`src/rtl/sr_flag_pkg.sv`:
```
// ============================================================================
// sr_flag_pkg : command and FSM state encodings for sr_flag_arbiter
// Rev 1.0
// ============================================================================
`default_nettype none

package sr_flag_pkg;

  localparam logic [1:0] CMD_HOLD = 2'b00;
  localparam logic [1:0] CMD_RST  = 2'b01;
  localparam logic [1:0] CMD_SET  = 2'b10;
  localparam logic [1:0] CMD_BAD  = 2'b11;

  localparam logic [0:0] ST_IDLE  = 1'b0;
  localparam logic [0:0] ST_EXEC  = 1'b1;

endpackage

`default_nettype wire

```
`src/rtl/sr_rr_arbiter.sv`:
```
// ============================================================================
// sr_rr_arbiter : combinational round-robin select, first request at/after ptr
// Rev 1.0
// ============================================================================
`default_nettype none

module sr_rr_arbiter
  import sr_flag_pkg::*;
#(
  parameter int NREQ = 4,
  parameter int PW   = 2
) (
  input  logic [NREQ-1:0] req,
  input  logic [PW-1:0]   ptr,
  output logic [NREQ-1:0] grant,
  output logic [PW-1:0]   grant_idx
);

  logic          found;
  logic [PW:0]   sum;
  logic [PW-1:0] cand;

  // One extra bit on the sum lets the wrap work for non-power-of-two NREQ.
  always_comb begin
    grant     = '0;
    grant_idx = '0;
    found     = 1'b0;
    sum       = '0;
    cand      = '0;
    for (int i = 0; i < NREQ; i++) begin
      sum = {1'b0, ptr} + (PW+1)'(i);
      if (sum >= (PW+1)'(NREQ)) begin
        sum = sum - (PW+1)'(NREQ);
      end
      cand = sum[PW-1:0];
      if (!found && req[cand]) begin
        found       = 1'b1;
        grant[cand] = 1'b1;
        grant_idx   = cand;
      end
    end
  end

endmodule

`default_nettype wire

```
`src/rtl/sr_flag_arbiter.sv`:
```
// ============================================================================
// sr_flag_arbiter : round-robin access to a bank of SR flag cells
// Optional macro SR_FLAG_TOGGLE_EN: cmd 11 toggles the flag instead of err.
// Rev 1.0
// ============================================================================
`default_nettype none

module sr_flag_arbiter
  import sr_flag_pkg::*;
#(
  parameter int NREQ   = 4,
  parameter int NFLAGS = 8,
  parameter int AW     = 3
) (
  input  logic                 clk,
  input  logic                 rst,
  input  logic [NREQ-1:0]      req,
  input  logic [2*NREQ-1:0]    cmd,
  input  logic [AW*NREQ-1:0]   addr,
  output logic [NREQ-1:0]      gnt,
  output logic [NREQ-1:0]      done,
  output logic [NFLAGS-1:0]    q,
  output logic [NFLAGS-1:0]    qbar,
  output logic                 err,
  output logic                 busy
);

  localparam int PW = (NREQ > 1) ? $clog2(NREQ) : 1;

  logic [0:0]        state, state_nxt;
  logic [PW-1:0]     ptr, win_idx, cur_idx;
  logic [NREQ-1:0]   win_oh, cur_oh;
  logic [1:0]        cur_cmd;
  logic [AW-1:0]     cur_addr;
  logic [NFLAGS-1:0] q_r;
  logic [NREQ-1:0]   done_r;
  logic              err_r;

  sr_rr_arbiter #(
    .NREQ (NREQ),
    .PW   (PW)
  ) u_arb (
    .req       (req),
    .ptr       (ptr),
    .grant     (win_oh),
    .grant_idx (win_idx)
  );

  always_ff @(posedge clk or posedge rst) begin
    if (rst) state <= ST_IDLE;
    else     state <= state_nxt;
  end

  always_comb begin
    state_nxt = state;
    case (state)
      ST_IDLE: if (|req) state_nxt = ST_EXEC;
      ST_EXEC: state_nxt = ST_IDLE;
      default: state_nxt = ST_IDLE;
    endcase
  end

  always_comb begin
    busy = 1'b0;
    gnt  = '0;
    if (state == ST_EXEC) begin
      busy = 1'b1;
      gnt  = cur_oh;
    end
  end

  // cmd/addr are snapshotted at grant; later changes on the inputs are ignored.
  always_ff @(posedge clk or posedge rst) begin
    if (rst) begin
      ptr      <= '0;
      cur_oh   <= '0;
      cur_idx  <= '0;
      cur_cmd  <= CMD_HOLD;
      cur_addr <= '0;
      q_r      <= '0;
      done_r   <= '0;
      err_r    <= 1'b0;
    end else begin
      done_r <= '0;
      err_r  <= 1'b0;
      if (state == ST_IDLE) begin
        if (|req) begin
          cur_oh   <= win_oh;
          cur_idx  <= win_idx;
          cur_cmd  <= cmd[2*win_idx +: 2];
          cur_addr <= addr[AW*win_idx +: AW];
        end
      end else begin
        case (cur_cmd)
          CMD_RST: q_r[cur_addr] <= 1'b0;
          CMD_SET: q_r[cur_addr] <= 1'b1;
          CMD_BAD: begin
`ifdef SR_FLAG_TOGGLE_EN
            q_r[cur_addr] <= ~q_r[cur_addr];
`else
            err_r <= 1'b1;
`endif
          end
          default: ;
        endcase
        done_r <= cur_oh;
        ptr    <= (cur_idx == PW'(NREQ-1)) ? '0 : cur_idx + 1'b1;
      end
    end
  end

  assign q    = q_r;
  assign qbar = ~q_r;
  assign done = done_r;
  assign err  = err_r;

endmodule

`default_nettype wire

```
`config.mk`:
```
export PLATFORM = asap7
export DESIGN_NAME = sr_flag_arbiter
export DESIGN_NICKNAME = d
export VERILOG_FILES = /design/src/rtl/sr_flag_pkg.sv /design/src/rtl/sr_rr_arbiter.sv /design/src/rtl/sr_flag_arbiter.sv
export SDC_FILE = /design/constraint.sdc
export NUM_CORES = 1
export LEC_CHECK = 0
export BUFFER_PORTS_ARGS = -buffer_cell BUFx2_ASAP7_75t_R
export CORE_ASPECT_RATIO = 1.5
export CORE_MARGIN = 2.5
export CORE_UTILIZATION = 48
export CORNER = BC
export CTS_CLUSTER_SIZE = 25
export DETAILED_ROUTE_END_ITERATION = 10
export MAX_ROUTING_LAYER = M5
export PLACE_DENSITY = 0.81
export RECOVER_POWER = 50
export SLEW_MARGIN = 5
export SYNTH_ARGS = -nofsm -noshare
export SYNTH_HDL_FRONTEND = slang
export SYNTH_SLANG_ARGS = --single-unit
```
`constraint.sdc`:
```
# times in ps, capacitances in fF
create_clock -name clk -period 190 [get_ports clk]
set_input_delay 19 -clock clk [delete_from_list [all_inputs] [get_ports clk]]
set_output_delay 19 -clock clk [all_outputs]
set_load 0.5 [all_outputs]
```
# After elaboration in Yosys (flattened, before gate mapping)
# Index checks and enable logic that the tools add are counted.
# totals
in_bits	26
regBits	27
output_inout_bits	26
word_cells	102
# classes
n_reduce_logical	15
n_mux	41
magnitude_cmp	14
eq_ne	4
bitwise_logic	8
add_sub_neg	8
multipliers	1
shifts	2
# op_table
operator	count
two-way mux 4 bit	5
two-way mux 2 bit	9
two-way mux 1 bit	16
NOT 8 bit	2
one-hot mux 8 bit (2 select lines)	1
less-than comparator 2 x 3 -> 1 bit, second input constant	4
bitwise OR 4 bit	3
indexed part select 12 x 5 -> 3 bit	1
>= comparator 3 bit, second input constant	3
AND 8 bit	1
binary-select mux 1 bit (select 2 bit)	4
demux 1 bit (select 2 bit)	4
>= comparator 2 x 1 -> 1 bit, second input constant	4
logical AND 1 bit	8
bitwise OR 8 bit	1
indexed part select 8 x 4 -> 2 bit	1
subtractor 2 x 1 -> 2 bit, second input constant	4
adder 2 x 2 -> 3 bit, second input constant	2
== test 2 bit, second input constant	3
less-than comparator 3 x 4 -> 1 bit, second input constant	1
multiplier 2 x 2 -> 4 bit, first input constant	1
AND reduction 2 bit	2
OR reduction 4 bit	1
adder 2 x 1 -> 3 bit, second input constant	1
9 further kinds	11

# Depth between registers and ports, before layout
# Gate-level depths: netlist (run 1).
# depth
word_depth	16
mapped_depth	8
ltp_nobuf	6

# Hierarchy
# From an unflattened synthesis (run 1), not the netlist that was laid out.
# hier_totals
hier_cells	177
hier_area_um2	23.824
# by_module_without_submodules
module	seq_area_each_um2	area_each_um2	n_inst	cells_per_inst
sr_flag_arbiter	10.235	20.674	1	149
sr_rr_arbiter	0.000	3.149	1	28

# Worst setup path before layout (run 1)
# No wires, ideal clock.
# synth_path
kind	reg2reg
startpoint	reg ptr[1]
endpoint	reg cur_cmd[0]
n_path_buf	2
t_required_ps	175.1
path_slack_ps	2.4
arrival_time_ps	172.7
path_stages_with_launch	9
period_less_slack_ps	187.6
setup_ps	14.9
path_cell_list	DFFASRHQNx1 -> BUFx6f -> AND2x4 -> AO21x1 -> AO221x1 -> BUFx2 -> NOR2x1 -> AO21x1 -> AO221x1
# synth_via
elab_chain_len	15
word_cells_on_any_way	37
cone_classes	add/sub: 7; order compare: 4; shift: 1; mux: 19; reduce/logical: 6
# synth_rtl
item	line	source
start: declaration	sr_flag_arbiter.sv:31	logic [PW-1:0] ptr, win_idx, cur_idx;
start signal: assignment	sr_flag_arbiter.sv:107	ptr <= (cur_idx == PW'(NREQ-1)) ? '0 : cur_idx + 1'b1;
branches (longest 13 deep; another with adder 2 x 1 -> 3 bit)	-	
two-way mux 2 bit *	sr_rr_arbiter.sv:36	if (!found && req[cand]) begin
indexed part select 8 x 4 -> 2 bit *	sr_flag_arbiter.sv:90	cur_cmd <= cmd[2*win_idx +: 2];
end signal: assignment	sr_flag_arbiter.sv:90	
end: declaration	sr_flag_arbiter.sv:33	logic [1:0] cur_cmd;
# Every way passes the cells marked *. The select of a mux whose other input is x is not followed.
# A chain may end at the register's enable or synchronous reset.

# Worst setup path in the final report (run 1)
# layout_path
startpoint	reg ptr[1]
endpoint	reg cur_addr[2]
# layout_via
elab_chain_len	16
word_cells_on_any_way	38
cone_classes	add/sub: 7; mul: 1; order compare: 4; shift: 1; mux: 19; reduce/logical: 6
# layout_rtl
item	line	source
branches (longest 13 deep; another with adder 2 x 1 -> 3 bit)	-	
two-way mux 2 bit *	sr_rr_arbiter.sv:36	
multiplier 2 x 2 -> 4 bit *	sr_flag_arbiter.sv:91	cur_addr <= addr[AW*win_idx +: AW];
indexed part select 12 x 5 -> 3 bit *	sr_flag_arbiter.sv:91	
end signal: assignment	sr_flag_arbiter.sv:91	
end: declaration	sr_flag_arbiter.sv:34	logic [AW-1:0] cur_addr;
# Marked as above.

==> impl_metrics.csv, run 1 <==
group,metric,value,unit
clock_tree,cts_root_buf,"BUFx2",
synthesis,synth_common_cells,"38 x INVx1, 27 x DFFASRHQNx1, 17 x AO21x1",
finish,area_growth,32.94,%
routing,dr.pass1.iters,2,
timing,drv_slew,0,
timing,period_share,101.2,%
clock_tree,cts_buffers,3,
floorplan,die_h,13.53,µm
grt,grt_max_degree,20,
synthesis,yosys.area.top_type,"DFFASRHQNx1",
routing,ant_nets,0,
synthesis,ys.flop_type,"DFFASRHQNx1",
clock_tree,clockBufferDepth,2,
synthesis,synth_comb_area_leader,"compound AO/OA/AOI/OAI gates",
synthesis,synth_xor_area_share,1.378,%
job,cap_violations,0,
grt,grtUsageTotal,5.346,%
clock_tree,clock_latency,37,ps
floorplan,rows,30,
critical_path,crit_chain,"AND2x4 > AO21x1 > AO221x2 > BUFx6f > AND2x4 > OA21x2 > AO221x1",
synthesis,ys_types,30,
status,violations,"negative setup slack",
timing,layout_setup_ws,-2.206,ps
power,p_leak,0.01447,µW
status,status,"complete, but fails checks",
floorplan,die_w,10.69,µm
critical_path,cp_max_fo,6,
power,peakVddDrop,19.41,mV
timing,fin_worst_skew,3.249,ps
clock_tree,cts_tree,"done",
synthesis,ys_ff_latch,27,
synthesis,syn_area,23.28,µm²
routing,drt_wl_total,476,µm
timing,max_slew.worst_pin.slew,110.4,ps
synthesis,synth_top_area_share,43.96,%
placed_design,dp_slack,-4.501,ps
finish,insertedDiodeCount,0,
critical_path,endpoint_kind,"register",
finish,drive_gt1_share,38.95,%
grt,grt_pass1_wl,778,µm
floorplan,die_area,144.6,µm²
synthesis,synth_warnings,1,
synthesis,avgSynthCellArea,0.1308,µm²
finish,final_core_util,68.04,%
routing,viasPerCell,5.248,
critical_path,critical_path_class,"register to register",
routing,wl_per_cell,1.456,µm
routing,initialDrtViolationCount,58,
timing,max_freq,5203,MHz
floorplan,core-area,45.49,µm²
floorplan,initial_core_util,51.18,%
synthesis,synth_compound_area_share,22.67,%
grt,grt_pass1_vias,1640,
synthesis,synth.most_common_cell,"INVx1",
finish,final_nets,294,
synthesis,async_flop_share,100.0,%
critical_path,slowest_stage,"DFFASRHQNx1",
critical_path,cpPeakStageDelay,57,ps
placed_design,hpwl,408.2,µm
synthesis,synth-simple-area-share,21.23,%
synthesis,synth_cells,178,
placed_design,finalWeightedCongestion,0.4910,
critical_path,cp-start-kind,"register",
min_path,min_path_type,"primary input to asynchronous set/reset pin",
routing,dr_total_vias,1716,
timing,rsz0062_at_grt,"yes",
timing,relSlewSlack,65.51,%
finish,fill_cells,286,
synthesis,synth-adder-area-share,0,%
grt,grt-ovfl-total,0,
synthesis,seq_area_frac_synth,43.96,%
clock_tree,h-tree-depth,1,
placed_design,port_buffers,51,
critical_path,cp.required,225,ps
clock_tree,clkSinkCount,27,
timing,fin_crit,192.2,ps
floorplan,ios,52,
synthesis,synthTopCellsByArea,"DFFASRHQNx1 44%, INVx1 7.1%, AO21x1 6.4%",
power,total_power,1140,µW
power,cellPowerDensity,36820,nW/µm²
routing,drc,0,
timing,setup_viol,3,
clock_tree,clk_pin_slew,32,ps
timing,hold_viol,0,
critical_path,crit_arrival,227,ps
critical_path,crit_top_cell,"AND2x4",
-- registers in the layout (all words and copies together) (netlist names) --
register	count
cur_addr	3
cur_cmd	2
cur_idx	2
cur_oh	4
done	4
err	1
ptr	2
q	8
state	1
-- timing repair --
item / in CTS / in global routing
gates resized for setup: 5 / 0
hold buffers: 0 / 0
pin swaps: 1 / 0
setup buffers: 2 / 0
endpoints found under the setup margin: 5 / 5
cloned: 2 / 0
-- area by class of cell --
type	instances	area [µm²]	area share, %
clock buffer	4	0.2916	0.9421
inverter	40	1.793	5.794
multi-input combinational	103	10.61	34.29
sequential	27	10.24	33.07
tap	60	1.750	5.652
tie	27	1.181	3.815
timing repair buffer	66	5.088	16.44
-- routing by layer --
metal	global-route usage (%)	share of wire, %	routed length, µm
M3	8.231	47	226
M4	1.440	11	51
M7	-	0	0
M6	-	0	0
M2	7.901	33	159
M5	2.459	8.0	38
-- worst max-delay path, delay by kind of cell (launching register included) --
kind            cells  cell delay (ps)
compound gates      4               81
buf+inv             1               17
flops               1               57
simple gates        2               33
-- power breakdown --
group          switching (µW)  internal, µW  leakage (µW)
registers                92.7           339       0.00310
logic                     270           348        0.0112
clock network            60.6          28.4      0.000174
total                     424           716        0.0145
-- per-stage QoR --
| stage | hold slack [ps] | setup TNS [ps] | instances | cell area, µm² |
|---|---|---|---|---|
| floorplan | 32.66 | 0 | 204 | 24.42 |
| detailed placement | 39.86 | -8.823 | 319 | 30.24 |
| finish | 2.713 | -4.318 | 327 | 30.95 |
| CTS | 5.066 | -3.138 | 327 | 31.00 |
| global route | 4.892 | -31.50 | 327 | 30.95 |
| global placement | 39.52 | -2.986 | 319 | 30.24 |
-- cells by family after synthesis --
| kind of cell | after synthesis |
|---|---|
| AND/OR/NAND/NOR | 53 |
| flip-flops | 27 |
| buffers and inverters | 47 |
| XOR/XNOR | 2 |
| other | 1 |
| AO/OA/AOI/OAI | 48 |
-- path summary, 6_finish.rpt --
path                                            start                      end  slack [ps]  depth (start not counted)
worst max register to register     ptr[1]$_DFFE_PP0P_  cur_addr[2]$_DFFE_PP0P_          -2                          7
worst min-delay path                              rst         q[0]$_DFFE_PP0P_           3                          2
max in group asynchronous                         rst       ptr[0]$_DFFE_PP0P_         127                          3
min in group clk                               cmd[3]   cur_cmd[1]$_DFFE_PP0P_           6                          4
worst max-delay path               ptr[1]$_DFFE_PP0P_  cur_addr[2]$_DFFE_PP0P_          -2                          7
worst min register to register  cur_oh[0]$_DFFE_PP0P_    cur_oh[0]$_DFFE_PP0P_          39                          1
-- cells in the final DEF (no fill, tap or decap) --
cell,n
AO32x1,1
NAND2x1,10
BUFx3,9
OR3x1,9
AOI21x1,3
AND2x4,3
TIEHIx1,27
XOR2x2,1
NAND2x2,1
OA211x2,8
INVx1,38
OA22x2,1
OA21x2,10
AO21x1,17
DFFASRHQNx1,27
BUFx2,59
BUFx6f,2
OAI21x1,1
AO221x2,1
INVx2,1
AND2x2,6
OR4x1,2
AND3x1,5
OR5x1,1
NOR2x1,15
NOR3x1,1
AO221x1,2
AOI211x1,3
AOI22x1,1
XNOR2x2,1
INVx3,1
Power figures use the tool's default switching activity.
==> run 2, diff against run 1 <==
--- a/config.mk
+++ b/config.mk
@@ -18,4 +18,6 @@
 export SLEW_MARGIN = 5
 export SYNTH_ARGS = -nofsm -noshare
 export SYNTH_HDL_FRONTEND = slang
+export SYNTH_HIERARCHICAL = 1
+export SYNTH_MINIMUM_KEEP_SIZE = 0
 export SYNTH_SLANG_ARGS = --single-unit
==> impl_metrics.csv, run 2 <==
group,metric,value,unit
synthesis,avgSynthCellArea,0.1346,µm²
critical_path,crit_family,"compound AO/OA/AOI/OAI gates",
timing,fin_worst_skew,3.505,ps
clock_tree,h-tree-depth,1,
timing,hold_viol,0,
synthesis,synth_cells,177,
critical_path,critical_path_class,"register to register",
routing,drc,0,
critical_path,crit_arrival,226,ps
routing,dr.pass1.iters,2,
floorplan,die_area,146.5,µm²
grt,grt_max_degree,18,
power,cellPowerDensity,39180,nW/µm²
finish,final_core_util,66.94,%
synthesis,ys.flop_type,"DFFASRHQNx1",
timing,relSlewSlack,79.35,%
job,cap_violations,0,
critical_path,critPathBufInv,2,
min_path,min_path_type,"primary input to asynchronous set/reset pin",
synthesis,synth_top_area_share,42.96,%
timing,fin_crit,201.9,ps
finish,final_cells,332,
timing,holdWs,0.8604,ps
synthesis,async_flop_share,100.0,%
critical_path,cp.required,214,ps
clock_tree,cts_buffers,3,
floorplan,rows,31,
critical_path,cp_max_fo,5,
clock_tree,clkSinkCount,27,
clock_tree,cts_tree,"done",
finish,insertedDiodeCount,0,
placed_design,hpwl,420.2,µm
timing,fin_tns_setup,-53.81,ps
timing,max_slew.worst_pin.slew,66.07,ps
grt,grt_pass1_vias,1758,
grt,grtUsageTotal,5.376,%
floorplan,core-area,47.46,µm²
routing,ant_nets,0,
placed_design,port_buffers,51,
placed_design,finalWeightedCongestion,0.4961,
synthesis,seq_area_frac_synth,42.96,%
synthesis,synth_common_cells,"36 x INVx1, 27 x DFFASRHQNx1, 23 x NAND2x1",
critical_path,endpoint_kind,"register",
routing,wl_per_cell,1.494,µm
synthesis,synth.most_common_cell,"INVx1",
timing,max_freq,4953,MHz
status,status,"complete, but fails checks",
critical_path,crit_top_cell,"AO21x1",
status,violations,"negative setup slack",
clock_tree,clock_latency,37,ps
grt,grt_pass1_wl,795,µm
power,p_leak,0.01477,µW
finish,area_growth,33.35,%
critical_path,cp-start-kind,"register",
finish,final_common_cell,"BUFx2",
power,peakVddDrop,16.33,mV
synthesis,syn_area,23.82,µm²
finish,largest_reg_flops,8,
synthesis,ys_ff_latch,27,
synthesis,synth_warnings,33,
floorplan,initial_core_util,50.20,%
critical_path,crit_chain,"INVx2 > AO21x1 > AO21x1 > AOI22x1 > BUFx3 > NAND2x1 > OA211x2 > OR3x1 > OAI21x1",
floorplan,ios,52,
synthesis,yosys.area.top_type,"DFFASRHQNx1",
routing,drt_wl_total,496,µm
finish,drive_gt1_share,42.22,%
critical_path,cpPeakStageDelay,48,ps
placed_design,dp_cells,323,
floorplan,die_h,13.63,µm
routing,initialDrtViolationCount,20,
timing,layout_setup_ws,-11.89,ps
timing,setup_viol,5,
clock_tree,clockBufferDepth,2,
finish,final_cell_mix,"57 x BUFx2, 33 x INVx1, 27 x DFFASRHQNx1, 27 x TIEHIx1, 23 x NAND2x1",
synthesis,synthTopCellsByArea,"DFFASRHQNx1 43%, NAND2x1 8.4%, OA211x2 6.9%",
timing,drv_slew,0,
clock_tree,cts_root_buf,"BUFx2",
timing,period_share,106.3,%
routing,viasPerCell,5.364,
timing,rsz0062_at_grt,"yes",
finish,final_nets,297,
floorplan,die_w,10.75,µm
routing,dr_total_vias,1781,
synthesis,ys_types,29,
critical_path,slowest_stage,"DFFASRHQNx1",
grt,grt-ovfl-total,0,
clock_tree,clk_pin_slew,33,ps
run 2: changes by cell type after synthesis, moves of 4 or more:
| cell | change |
|---|---|
| AND2x2 | -4 |
| NOR2x1 | -9 |
| AO21x1 | -8 |
| OR5x1 | +5 |
| OA211x2 | +6 |
| AND3x1 | -5 |
| NAND2x1 | +13 |
| OAI21x1 | +6 |
run 2: what timing repair did:
| item | CTS | global route |
|---|---|---|
| setup buffers | 2 | 0 |
| hold buffers | 1 | 0 |
| gates resized for setup | 2 | 1 |
| hold endpoints to repair | 10 | 0 |
| gates cloned | 2 | 0 |
| endpoints found under the setup margin | 5 | 5 |
| pin swaps | 7 | 5 |
run 2: layout make-up:
cell class                 count  area, µm²
clock buffer                   4     0.4520
timing repair buffer          70      5.453
inverter                      39      1.881
sequential                    27      10.24
tap                           62      1.808
tie                           27      1.181
fill                         287      15.69
multi-input combinational    103      10.76
run 2: layer usage:
layer	vias up	wire, µm	global-route usage [%]
M1	745	-	-
M4	24	56	2.434
M7	-	0	-
M3	72	250	8.716
M2	940	162	7.057
M6	0	0	-
M5	0	27	1.917
run 2: worst paths after layout:
| check | from | end | slack (ps) | cells after the start |
|---|---|---|---|---|
| min in group clk | addr[1] | cur_addr[1]$_DFFE_PP0P_ | 14 | 5 |
| worst max-delay path | ptr[1]$_DFFE_PP0P_ | cur_cmd[1]$_DFFE_PP0P_ | -12 | 9 |
| max in group asynchronous | rst | q[7]$_DFFE_PP0P_ | 128 | 4 |
| worst max register to register | ptr[1]$_DFFE_PP0P_ | cur_cmd[1]$_DFFE_PP0P_ | -12 | 9 |
| worst min-delay path | rst | done[2]$_DFF_PP0_ | 0.9 | 3 |
| worst min register to register | q[6]$_DFFE_PP0P_ | q[6]$_DFFE_PP0P_ | 41 | 1 |
run 2: cell families (layout without fill, tap and decap cells):
| family | count (synthesis) | in the layout | share of synthesized area [%] |
|---|---|---|---|
| DFF | 27 | 27 | 42.96 |
| buffers and inverters | 46 | 113 | 11.69 |
| AOI/OAI and AO/OA | 52 | 52 | 24.30 |
| xor gates and xnor gates | 3 | 3 | 2.081 |
| and+or+nand+nor | 48 | 48 | 18.79 |
| other | 1 | 27 | 0.1836 |
run 2: metrics by stage:
step	total power [µW]	area (µm²)	worst slack, ps
after floorplan	946.3	25.03	-15.62
after global placement	1099	30.84	-9.037
after detailed placement	1110	30.84	-12.50
after CTS	1255	31.77	-9.492
after global routing	1301	31.77	-16.25
final	1245	31.77	-11.89
run 2: tightest hold or removal path, cell delays in order:
cell	delay (ps)
BUFx2	10
BUFx2	12
INVx1	27
run 2: report_power, final:
part | total (µW) | internal [µW] | leakage [µW] | switching, µW
clock network | 121 | 57.7 | 0.000359 | 63.8
logic | 688 | 385 | 0.0113 | 303
registers | 436 | 336 | 0.00309 | 99.2
total | 1240 | 779 | 0.0148 | 466
